[src/rtl/seq_array_divider.sv]
// Sequential restoring divider: one quotient bit per clock, unsigned operands.
// A zero divisor skips the iterations and reports an all-ones quotient with a flag.
module seq_array_divider #(
    parameter int DIVIDEND_W = 8,
    parameter int DIVISOR_W  = 4,
    parameter int CNT_W      = 4
) (
    input  logic                  clk,
    input  logic                  rst,
    input  logic                  start,
    input  logic [DIVIDEND_W-1:0] dividend,
    input  logic [DIVISOR_W-1:0]  divisor,
    output logic                  busy,
    output logic                  done,
    output logic [DIVIDEND_W-1:0] quotient,
    output logic [DIVISOR_W-1:0]  remainder,
    output logic                  div_by_zero
);

    typedef enum logic [1:0] {
        IDLE = 2'd0,
        RUN  = 2'd1,
        DONE = 2'd2
    } state_t;

    state_t                  state_reg;
    state_t                  state_next;
    logic [DIVIDEND_W-1:0]   q_reg;
    logic [DIVISOR_W-1:0]    d_reg;
    logic [DIVISOR_W:0]      r_reg;
    logic [CNT_W-1:0]        cnt_reg;
    logic                    dz_pend_reg;
    logic [DIVIDEND_W-1:0]   quotient_reg;
    logic [DIVISOR_W-1:0]    remainder_reg;
    logic                    div_by_zero_reg;

    logic [DIVISOR_W:0]      trial;
    logic                    fits;
    logic [DIVISOR_W:0]      r_step;
    logic [DIVIDEND_W-1:0]   q_step;
    logic                    last_step;

    // One restoring step: bring down the next dividend bit, subtract if it fits.
    assign trial     = {r_reg[DIVISOR_W-1:0], q_reg[DIVIDEND_W-1]};
    assign fits      = (trial >= {1'b0, d_reg});
    assign r_step    = fits ? (trial - {1'b0, d_reg}) : trial;
    assign q_step    = {q_reg[DIVIDEND_W-2:0], fits};
    assign last_step = (cnt_reg == CNT_W'(1));

    always_ff @(posedge clk or posedge rst) begin
        if (rst) begin
            state_reg <= IDLE;
        end else begin
            state_reg <= state_next;
        end
    end

    always_comb begin
        state_next = state_reg;
        busy       = 1'b0;
        done       = 1'b0;
        case (state_reg)
            IDLE: begin
                if (start) begin
                    state_next = RUN;
                end
            end
            RUN: begin
                busy = 1'b1;
                if (last_step) begin
                    state_next = DONE;
                end
            end
            DONE: begin
                busy       = 1'b1;
                done       = 1'b1;
                state_next = IDLE;
            end
            default: begin
                state_next = IDLE;
            end
        endcase
    end

    // A zero divisor still spends one RUN cycle so its done lands two cycles after start.
    always_ff @(posedge clk or posedge rst) begin
        if (rst) begin
            q_reg           <= '0;
            d_reg           <= '0;
            r_reg           <= '0;
            cnt_reg         <= '0;
            dz_pend_reg     <= 1'b0;
            quotient_reg    <= '0;
            remainder_reg   <= '0;
            div_by_zero_reg <= 1'b0;
        end else begin
            case (state_reg)
                IDLE: begin
                    if (start) begin
                        q_reg <= dividend;
                        d_reg <= divisor;
                        r_reg <= '0;
                        if (divisor == '0) begin
                            cnt_reg     <= CNT_W'(1);
                            dz_pend_reg <= 1'b1;
                        end else begin
                            cnt_reg     <= CNT_W'(DIVIDEND_W);
                            dz_pend_reg <= 1'b0;
                        end
                    end
                end
                RUN: begin
                    q_reg   <= q_step;
                    r_reg   <= r_step;
                    cnt_reg <= cnt_reg - CNT_W'(1);
                    if (last_step) begin
                        if (dz_pend_reg) begin
                            quotient_reg    <= '1;
                            remainder_reg   <= '0;
                            div_by_zero_reg <= 1'b1;
                        end else begin
                            quotient_reg    <= q_step;
                            remainder_reg   <= r_step[DIVISOR_W-1:0];
                            div_by_zero_reg <= 1'b0;
                        end
                    end
                end
                default: begin
                end
            endcase
        end
    end

    assign quotient    = quotient_reg;
    assign remainder   = remainder_reg;
    assign div_by_zero = div_by_zero_reg;

endmodule
[config.mk]
export PLATFORM = asap7
export DESIGN_NAME = seq_array_divider
export DESIGN_NICKNAME = d
export VERILOG_FILES = /design/src/rtl/seq_array_divider.sv
export SDC_FILE = /design/constraint.sdc
export NUM_CORES = 1
export LEC_CHECK = 0
export BUFFER_PORTS_ARGS = -buffer_cell BUFx2_ASAP7_75t_R
export CAP_MARGIN = 40
export CORE_MARGIN = 1
export CORE_UTILIZATION = 42
export CORNER = WC
export DETAILED_ROUTE_END_ITERATION = 10
export GPL_ROUTABILITY_DRIVEN = 0
export GPL_TIMING_DRIVEN = 0
export PLACE_DENSITY = 0.63
export SLEW_MARGIN = 20
export SYNTH_ARGS = -nofsm -noshare
export SYNTH_HDL_FRONTEND = slang
export SYNTH_SLANG_ARGS = --single-unit
[constraint.sdc]
# times in ps, capacitances in fF
create_clock -name clk -period 910 [get_ports clk]
set_input_delay 136.5 -clock clk [delete_from_list [all_inputs] [get_ports clk]]
set_output_delay 136.5 -clock clk [all_outputs]
set_load 1 [all_outputs]
After elaboration in Yosys (flattened, before gate mapping)
Index checks and enable logic that the tools add are counted.
{ "totals": {"regBits": 36, "inputBits": 15, "elab_cells": 42} }
{ "op_classes": {"addsub": 2, "n_lt_le_gt_ge": 1, "n_eq_ne": 5, "n_mux": 17, "reduce_logical": 8} }
{ "op_table": {"columns": ["cell", "count"], "rows": [
  ["two-way mux 4 bit", 5],
  ["two-way mux 8 bit", 2],
  ["one-hot mux 4 bit (2 select lines)", 2],
  ["one-hot mux 8 bit (2 select lines)", 1],
  ["AND reduction 2 bit", 4],
  [">= comparator 5 x 4 -> 1 bit", 1],
  ["== test 4 x 1 -> 1 bit, second input constant", 1],
  ["zero test 4 bit", 1],
  ["two-way mux 1 bit", 4],
  ["two-way mux 2 bit", 2],
  ["!= test 2 bit, second input constant", 2],
  ["one-hot mux 2 bit (2 select lines)", 1],
  ["subtractor 4 x 1 -> 4 bit, second input constant", 1],
  ["subtractor 4 bit", 1],
  ["== test 2 x 1 -> 1 bit, second input constant", 1],
  ["== test 2 bit, second input constant", 1],
  ["zero test 2 bit", 1],
  ["nonzero test 2 bit", 1],
  ["OR reduction 2 bit", 1]
]} }

Depth between registers and ports, before layout
Gate-level depths: netlist of the first run.
{ "depth": {"ltp_word": 4, "ltp_mapped": 8} }

Worst setup path before layout of the first run
Ideal clock, no wire load.
{ "synth_timing": {"kind": "register to register", "from": "register d_reg[0]", "to": "register remainder_reg[2] (netlist: remainder[2])", "arrival_time_ps": 374.5, "t_required_ps": 869.9, "path_slack_ps": 495.4, "path_stages_with_launch": 8, "n_path_buf": 0, "period_less_slack_ps": 414.6, "cell_sequence": "DFFASRHQNx1 INVx2 AND2x2 FAx1 XNOR2x2 AO221x1 XNOR2x1 OAI22x1"} }
{ "synth_via": {"elab_chain_len": 3, "word_cells_on_any_way": 4, "classes_between": "1 x add/sub; 1 x order compare; 2 x mux"} }
{ "synth_rtl": {"columns": ["element", "line_no", "source"], "rows": [
  ["start, declared", "29", "logic [DIVISOR_W-1:0] d_reg;"],
  ["start signal, assigned", "101", "d_reg <= divisor;"],
  ["subtractor 4 bit / >= comparator 5 x 4 -> 1 bit (equally long branches)", "46, 45", null],
  ["two-way mux 4 bit (*)", "46", "assign r_step = fits ? (trial - {1'b0, d_reg}) : trial;"],
  ["two-way mux 4 bit (*)", "117", "if (dz_pend_reg) begin"],
  ["end signal, assigned", "123", "remainder_reg <= r_step[DIVISOR_W-1:0];"],
  ["end, declared", "34", "logic [DIVISOR_W-1:0] remainder_reg;"]
]} }
Every way passes the cells marked *; elsewhere a longest branch is shown, timed or not.
A chain may end at the register's enable or synchronous reset.

Final worst setup path of the first run
{ "layout_timing": {"from": "register state_reg[1]", "to": "output busy"} }
{ "layout_via": {"elab_chain_len": 3, "word_cells_on_any_way": 4, "classes_between": "2 x eq/ne; 1 x mux; 1 x reduce/logical"} }
{ "layout_rtl": {"columns": ["element", "line_no", "source"], "rows": [
  ["start, declared", "26", "state_t state_reg;"],
  ["start signal, assigned", "54", "state_reg <= state_next;"],
  ["== test 2 x 1 -> 1 bit / == test 2 bit (equally long branches)", "62", "case (state_reg)"],
  ["OR reduction 2 bit (no line) (*)", null, null],
  ["two-way mux 1 bit (*)", "62", null],
  ["end, declared", "13", "output logic busy,"]
]} }
Marked as above.

==> results of run 1 <==
[routing by layer]
metal,track usage (%),share of wire [%],up-vias
M4,2.402,8.6,19
M3,12.36,48,100
M7,0,0,-
M5,1.922,2.9,0
M2,14.24,40,1133
M6,0,0,0
M1,-,-,798
[cells in the mapped netlist, types with 2 or more instances]
master	instances
OR4x1_ASAP7_75t_R	2
BUFx4f_ASAP7_75t_R	3
INVx1_ASAP7_75t_R	32
OAI22x1_ASAP7_75t_R	14
NOR2x1_ASAP7_75t_R	5
OA21x2_ASAP7_75t_R	13
AND4x1_ASAP7_75t_R	2
OR3x1_ASAP7_75t_R	2
AO31x2_ASAP7_75t_R	2
OA31x2_ASAP7_75t_R	2
AO32x1_ASAP7_75t_R	2
AND2x2_ASAP7_75t_R	6
NAND2x1_ASAP7_75t_R	6
XNOR2x1_ASAP7_75t_R	2
INVx2_ASAP7_75t_R	3
AO22x1_ASAP7_75t_R	8
DFFASRHQNx1_ASAP7_75t_R	36
BUFx2_ASAP7_75t_R	8
AOI21x1_ASAP7_75t_R	8
AND3x1_ASAP7_75t_R	13
AO221x1_ASAP7_75t_R	3
AO21x1_ASAP7_75t_R	17
[how the worst max path moves through the flow]
stage,startpoint,to,slack (ps),depth (start not counted)
finish,state_reg[1]$_DFFE_PP0P_,busy,396,4
global route,state_reg[1]$_DFFE_PP0P_,busy,379,4
CTS,state_reg[1]$_DFFE_PP0P_,busy,396,4
detailed placement,d_reg[0]$_DFFE_PP0P_,r_reg[2]$_DFFE_PP0P_,474,7
global placement,d_reg[0]$_DFFE_PP0P_,remainder[2]$_DFFE_PP0P_,477,7
floorplan,d_reg[0]$_DFFE_PP0P_,remainder[2]$_DFFE_PP0P_,495,7
[cell type report]
cell class,instances,area [µm²]
Multi-Input combinational cell,117,13.36
Clock buffer,6,0.5686
Buffer,11,0.9331
Timing Repair Buffer,31,2.464
Sequential cell,36,13.65
Fill cell,378,31.59
Inverter,37,1.750
Tap cell,60,1.750
Clock inverter,2,0.1604
Tie cell,36,1.575
[per-stage QoR]
step	instance area [µm²]	utilization, %	hold WS (ps)	worst slack (ps)
final	36.20	53.40	59.54	396.3
after global routing	36.20	53.40	53.74	379.2
after CTS	36.20	53.40	57.89	395.7
after detailed placement	35.47	52.32	83.58	474.4
after global placement	35.11	51.78	83.19	477.4
after floorplan	31.24	-	79.63	495.4
[power by group through the flow]
stage | registers (mW) | logic [mW] | clock network, mW
2_1_floorplan | 0.0768 | 0.0993 | 0
3_3_place_gp | 0.0790 | 0.117 | 0
3_5_place_dp | 0.0791 | 0.118 | 0
4_1_cts | 0.0779 | 0.118 | 0.0222
5_1_grt | 0.0795 | 0.123 | 0.0233
6_report | 0.0779 | 0.117 | 0.0216
[cells by family (layout without fill, tap and decap cells)]
group           Yosys count  in the layout  share of synthesized area (%)
xor+xnor                  3              3                          1.717
flops                    36             36                          45.93
fa+ha+maj                 1              1                         0.6869
buf+inv                  48             87                          8.979
other cells               1             36                         0.1472
simple gates             40             40                          12.46
compound gates           73             73                          30.08
==> Flow_metrics.wiki, run 1 <==
{| class="wikitable"
! Metric !! Value
|-
| Wire length on M4 || about 47 µm
|-
| Setup bufs post-CTS || 0
|-
| Type of element capturing the critical path || output port
|-
| Highest clock rate || about 1.9 GHz
|-
| Half-perimeter wire length after placement || 429 µm
|-
| Most frequent cells in the layout || BUFx2_ASAP7_75t_R (42), DFFASRHQNx1_ASAP7_75t_R (36), TIEHIx1_ASAP7_75t_R (36)
|-
| Worst slew margin relative to its limit || 65.65%
|-
| Clk pwr share || roughly 10%
|-
| WP data arrival || between 300 and 400 ps
|-
| Pin count of the biggest net entering global routing || 15
|-
| Switching share of total power || about two fifths
|-
| Maximum fanout count along the critical path || 10
|-
| Net Switching || approximately 0.087 mW
|-
| Clock root cell || BUFx2_ASAP7_75t_R
|-
| Clock Pin Slew Worst Setup and Hold Paths || ~57 ps
|-
| Routed length on M3 || approximately 260 µm
|-
| Number of DRC markers in iteration 0 || 64
|-
| Wire length of the first global-routing pass || 892 µm
|-
| Distinct cell type count of the synthesized netlist || 35
|-
| Count of input and output buffers || 29
|-
| Global route total overflow || 0
|-
| Non-filler instance count after layout || between 300 and 400
|-
| Setup violations, final || 0
|-
| Die boundary width || ~10 µm
|-
| Routed vias || slightly above 2,000
|-
| Netlist area before placement || approximately 30 µm²
|-
| Count of placed standard cells including taps || 328
|-
| Quantity of hold-fixing buffers added after cts || 0
|-
| Number of search-and-repair iterations in the first detailed-routing pass || 3
|-
| Endpoint of the worst register-to-register path || r_reg[2]$_DFFE_PP0P_
|-
| Cell breakdown of the critical path || BUFx2 > NOR2x1 > OR2x2 > BUFx2
|-
| Final Hold Vio Count || 0
|-
| Total routed wirelength || 546 µm
|-
| Final clock period utilization by the worst path || 56.45%
|-
| Worst r2r path cells || 7
|-
| Kind of path behind the tightest hold check || input port to async pin
|-
| Delay of the slowest cell on the worst path || approximately 120 ps
|-
| Share of total power in sequential cells || a little over a third
|-
| Critical Path Most Common Cell || BUFx2_ASAP7_75t_R
|-
| Flip-flop and latch count after synthesis || 36
|-
| Post-synthesis instance total || 202
|-
| Avg Cell Area, Syn || about 0.15 µm²
|-
| Setup slack of the most critical reg-to-reg path || ~470 ps
|-
| Synth-to-Final Area Change || 21.84%
|-
| Dominant register cell in the synthesized netlist || DFFASRHQNx1_ASAP7_75t_R
|-
| Routed length on M2 || between 200 and 250 µm
|-
| Height of the die || 10.41 µm
|-
| Max-slew violation total from the final report || 0
|-
| Startpoint of the lowest-slack register-to-register path || d_reg[0]$_DFFE_PP0P_
|-
| Htree depth || 2
|-
| Portion of total power attributed to combinational logic || about 54%
|-
| Internal power summed over all cells || about 0.13 mW
|-
| Number of global-route vias before repair || slightly below 2,000
|-
| DRC violation count after routing || 0
|-
| Slowest library cell on the worst path || DFFASRHQNx1_ASAP7_75t_R
|-
| Area share of the largest cell type after synthesis || a little under half
|-
| Sum of internal, switching and leakage power || 0.2166 mW
|-
| Clock Tree Buf Depth || 2
|-
| Area inside the core boundary || 67.80 µm²
|-
| Setup repair after global routing missed its margin || false
|-
| Layout cell share with drive strength beyond 1 || 30.80%
|-
| Startpoint type of the worst setup path || register
|-
| Ys Warns || 1
|-
| Fraction of synthesis flops using an asynchronous set or reset pin || 100.0%
|-
| Total clock buffers created by CTS || 5
|-
| Library cell occupying the most area in the post-synthesis netlist || DFFASRHQNx1_ASAP7_75t_R
|-
| Global-route usage over all layers || between 6 and 7%
|-
| Measured slew at the worst slew-check pin || approximately 110 ps
|-
| Result of the run || complete, no violations
|-
| Starting Density || around 44%
|-
| Maximum clock skew at final layout || 7.936 ps
|-
| Crit path time final || 513.7 ps
|-
| Number of maximum-capacitance constraint violations || 0
|-
| Skew-Pair Late Insertion Delay || roughly 80 ps
|-
| Data required time of the worst path || around 770 ps
|-
| Nets@finish || approximately 290
|-
| Static leakage || approximately 320 nW
|-
| Kind of critical path || register to output port
|-
| I/O Pins || 30
|-
| Most common cell after layout, fill and taps aside || BUFx2_ASAP7_75t_R
|-
| Post-cts resize count || 0
|-
| Sequential cell area fraction in the yosys report || 45.93%
|-
| CTS tree || built
|-
| Number of buffers and inverters on the critical path || 2
|-
| Post-route setup TNS || 0 ps
|-
| Kind of cell adding the most delay to the critical path || flip-flops
|-
| Cell Rows || 30
|-
| Count of antenna diodes in the layout || 0
|-
| IR drop worst, VDD || 1.439 mV
|-
| Routed Antenna Nets || 0
|-
| Vias per inst || roughly 6
|-
| DIE AREA || approximately 110 µm²
|-
| Power density over the cells || around 6000 mW/mm²
|-
| Area contributors post-synth || DFFASRHQNx1_ASAP7_75t_R (46%), OAI22x1_ASAP7_75t_R (6.9%), AO21x1_ASAP7_75t_R (5.0%), INVx1_ASAP7_75t_R (4.7%), OA21x2_ASAP7_75t_R (4.5%)
|-
| Sinks on the clock net || 36
|-
| Average detailed-routed wire length per instance || roughly 1.6 µm
|}
Power figures use the tool's default switching activity.
==> run 2, diff against run 1 <==
Settings changed: PLACE_DENSITY 0.63 to 0.65.
Clock period 910 ps to 470 ps, I/O delays scaled along.
==> run 2 against run 1 <==
  * Non-clock buffer count up 1
  * Count of clock-buffer cells in the layout grew 1
  * Worst hold slack worse by 41 ps
  * Critical endpoint unchanged
  * Total power grew 94%
  * First-iteration DRC count down 27%
  * Via count up 3.7%
==> Flow_metrics.wiki, run 2 (same netlist as run 1, synthesis figures left out) <==
{| class="wikitable"
! Metric !! Value
|-
| Result of the run || complete, no violations
|-
| Post-Route Hold Slack || approximately 18 ps
|-
| Delay of the slowest cell on the worst path || approximately 120 ps
|-
| Worst slew margin relative to its limit || 67.97%
|-
| Stages on worst setup path || 4
|-
| Count of input and output buffers || 29
|-
| CTS tree || built
|-
| DIE AREA || 108.4 µm²
|-
| Number of search-and-repair iterations in the first detailed-routing pass || 4
|-
| Static leakage || ~320 nW
|-
| Setup violations, final || 0
|-
| Critical Path Most Common Cell || BUFx2_ASAP7_75t_R
|-
| Maximum clock skew at final layout || ~7.7 ps
|-
| Half-perimeter wire length after placement || roughly 420 µm
|-
| Global-route M2 utilization || between 10% and 20%
|-
| Measured slew at the worst slew-check pin || between 100 and 150 ps
|-
| Number of global-route vias before repair || 1,932
|-
| Routed Antenna Nets || 0
|-
| Global Route M3 Usage || 12.84%
|-
| DRC violation count after routing || 0
|-
| Utilization of the core after routing || between 50% and 60%
|-
| Setup slack of the most critical reg-to-reg path || approximately 26 ps
|-
| Data required time of the worst path || between 300 and 400 ps
|-
| Synth-to-Final Area Change || 22.23%
|-
| Sinks on the clock net || 36
|-
| Number of maximum-capacitance constraint violations || 0
|-
| Setup bufs post-CTS || 0
|-
| Routed vias || ~2,100
|-
| Average detailed-routed wire length per instance || roughly 1.6 µm
|-
| Number of DRC markers in iteration 0 || 47
|-
| Clock Pin Slew Worst Setup and Hold Paths || roughly 53 ps
|-
| Cell Rows || 30
|-
| Clock Tree Buf Depth || 2
|-
| Number of buffers and inverters on the critical path || 2
|-
| Most common cell after layout, fill and taps aside || BUFx2_ASAP7_75t_R
|-
| Number of fill cells || roughly 380
|-
| Vias per inst || around 6.3
|-
| Startpoint of the lowest-slack register-to-register path || d_reg[2]$_DFFE_PP0P_
|-
| Worst r2r path cells || 6
|-
| Timing endpoint of the critical path || busy
|-
| Highest clock rate || around 2.2 GHz
|-
| Area inside the core boundary || around 68 µm²
|-
| Total clock buffers created by CTS || 5
|-
| Kind of critical path || register to output port
|-
| WP data arrival || approximately 370 ps
|-
| Cell breakdown of the critical path || BUFx2 > NOR2x1 > OR2x2 > BUFx2
|-
| Total routed wirelength || roughly 550 µm
|-
| Final Hold Vio Count || 0
|-
| Setup repair after global routing missed its margin || false
|-
| Busiest layer in global routing || M2
|-
| Skew-Pair Late Insertion Delay || between 70 and 80 ps
|-
| Power density over the cells || approximately 12,000 mW/mm²
|-
| Final clock period utilization by the worst path || between 90 and 100%
|-
| Worst Setup SP || state_reg[1]$_DFFE_PP0P_
|-
| Pin count of the biggest net entering global routing || 17
|-
| Clock root cell || BUFx2_ASAP7_75t_R
|-
| Maximum fanout count along the critical path || 10
|-
| Wire length of the first global-routing pass || 900 µm
|-
| I/O Pins || 30
|-
| Count of antenna diodes in the layout || 0
|-
| Htree depth || 2
|-
| Global route total overflow || 0
|-
| Kind of path behind the tightest hold check || input port to async pin
|-
| Nets@finish || 292
|-
| IR drop worst, VDD || around 2.9 mV
|-
| Slowest library cell on the worst path || DFFASRHQNx1_ASAP7_75t_R
|-
| Crit path time final || between 400 and 500 ps
|-
| M4 demand-to-capacity share in global routing || 2.291%
|-
| Starting Density || between 40% and 50%
|-
| Most frequent cells in the layout || BUFx2_ASAP7_75t_R (44), DFFASRHQNx1_ASAP7_75t_R (36), TIEHIx1_ASAP7_75t_R (36)
|-
| Height of the die || around 10 µm
|-
| Max-slew violation total from the final report || 0
|-
| Type of element capturing the critical path || output port
|-
| Global-route usage over all layers || 6.471%
|-
| Die boundary width || 10.41 µm
|-
| Endpoint of the worst register-to-register path || remainder[1]$_DFFE_PP0P_
|-
| Layout cell share with drive strength beyond 1 || 31.05%
|-
| Startpoint type of the worst setup path || register
|-
| Kind of cell adding the most delay to the critical path || flip-flops
|-
| Post-route setup TNS || 0 ps
|}
[run 2: cell count changes in the layout (fill, tap and decap cells not counted), sizes merged]
cell / delta
INV: -1
BUF: +2
[run 2: worst register-to-register path, delay by kind of cell, from the launching register on]
kind | cells | stage delay, ps
compound gates | 3 | 176
flops | 1 | 125
buf+inv | 1 | 34
simple gates | 2 | 83
[run 2: metal layers]
metal | up-vias | routed length (µm)
M1 | 799 | -
M2 | 1200 | 210
M3 | 109 | 268
M4 | 18 | 49
M5 | 0 | 18
M6 | 0 | 0
M7 | - | 0
[run 2: worst min path at each step]
stage	start	end
4_1_cts	rst	div_by_zero$_DFFE_PP0P_
2_1_floorplan	remainder[3]$_DFFE_PP0P_	remainder[3]$_DFFE_PP0P_
3_5_place_dp	remainder[3]$_DFFE_PP0P_	remainder[3]$_DFFE_PP0P_
3_3_place_gp	remainder[3]$_DFFE_PP0P_	remainder[3]$_DFFE_PP0P_
5_1_grt	rst	div_by_zero$_DFFE_PP0P_
6_report	rst	div_by_zero$_DFFE_PP0P_
[run 2: what timing repair did]
action / 4_1_cts / 5_1_grt
hold buffers: 1 / 0
hold endpoints to repair: 7 / 0
gates resized for setup: 0 / 0
[run 2: stage by stage]
step,cells,worst slack [ps],area (µm²),power [mW]
finish,337,25.05,36.32,0.4192
global route,337,10.33,36.32,0.4387
CTS,337,22.29,36.32,0.4219
detailed placement,328,36.50,35.53,0.3813
global placement,326,36.54,35.11,0.3782
floorplan,237,55.42,31.24,0.3407
[run 2: report_power, final]
group | leakage [nW] | internal, mW | switching [mW] | total, mW
registers | 84.8 | 0.118 | 0.0327 | 0.151
logic | 223 | 0.115 | 0.112 | 0.227
clock network | 11.0 | 0.0178 | 0.0232 | 0.0410
[run 2: area by class of cell]
| cell class | instances | area, µm² | share of cell area (%) |
|---|---|---|---|
| Sequential cell | 36 | 13.65 | 37.58 |
| Buffer | 11 | 0.9331 | 2.569 |
| Tie cell | 36 | 1.575 | 4.336 |
| Tap cell | 60 | 1.750 | 4.817 |
| Clock buffer | 7 | 0.6415 | 1.766 |
| Inverter | 37 | 1.750 | 4.817 |
| Clock inverter | 1 | 0.07290 | 0.2007 |
| Timing Repair Buffer | 32 | 2.595 | 7.146 |
| Multi-Input combinational cell | 117 | 13.36 | 36.77 |
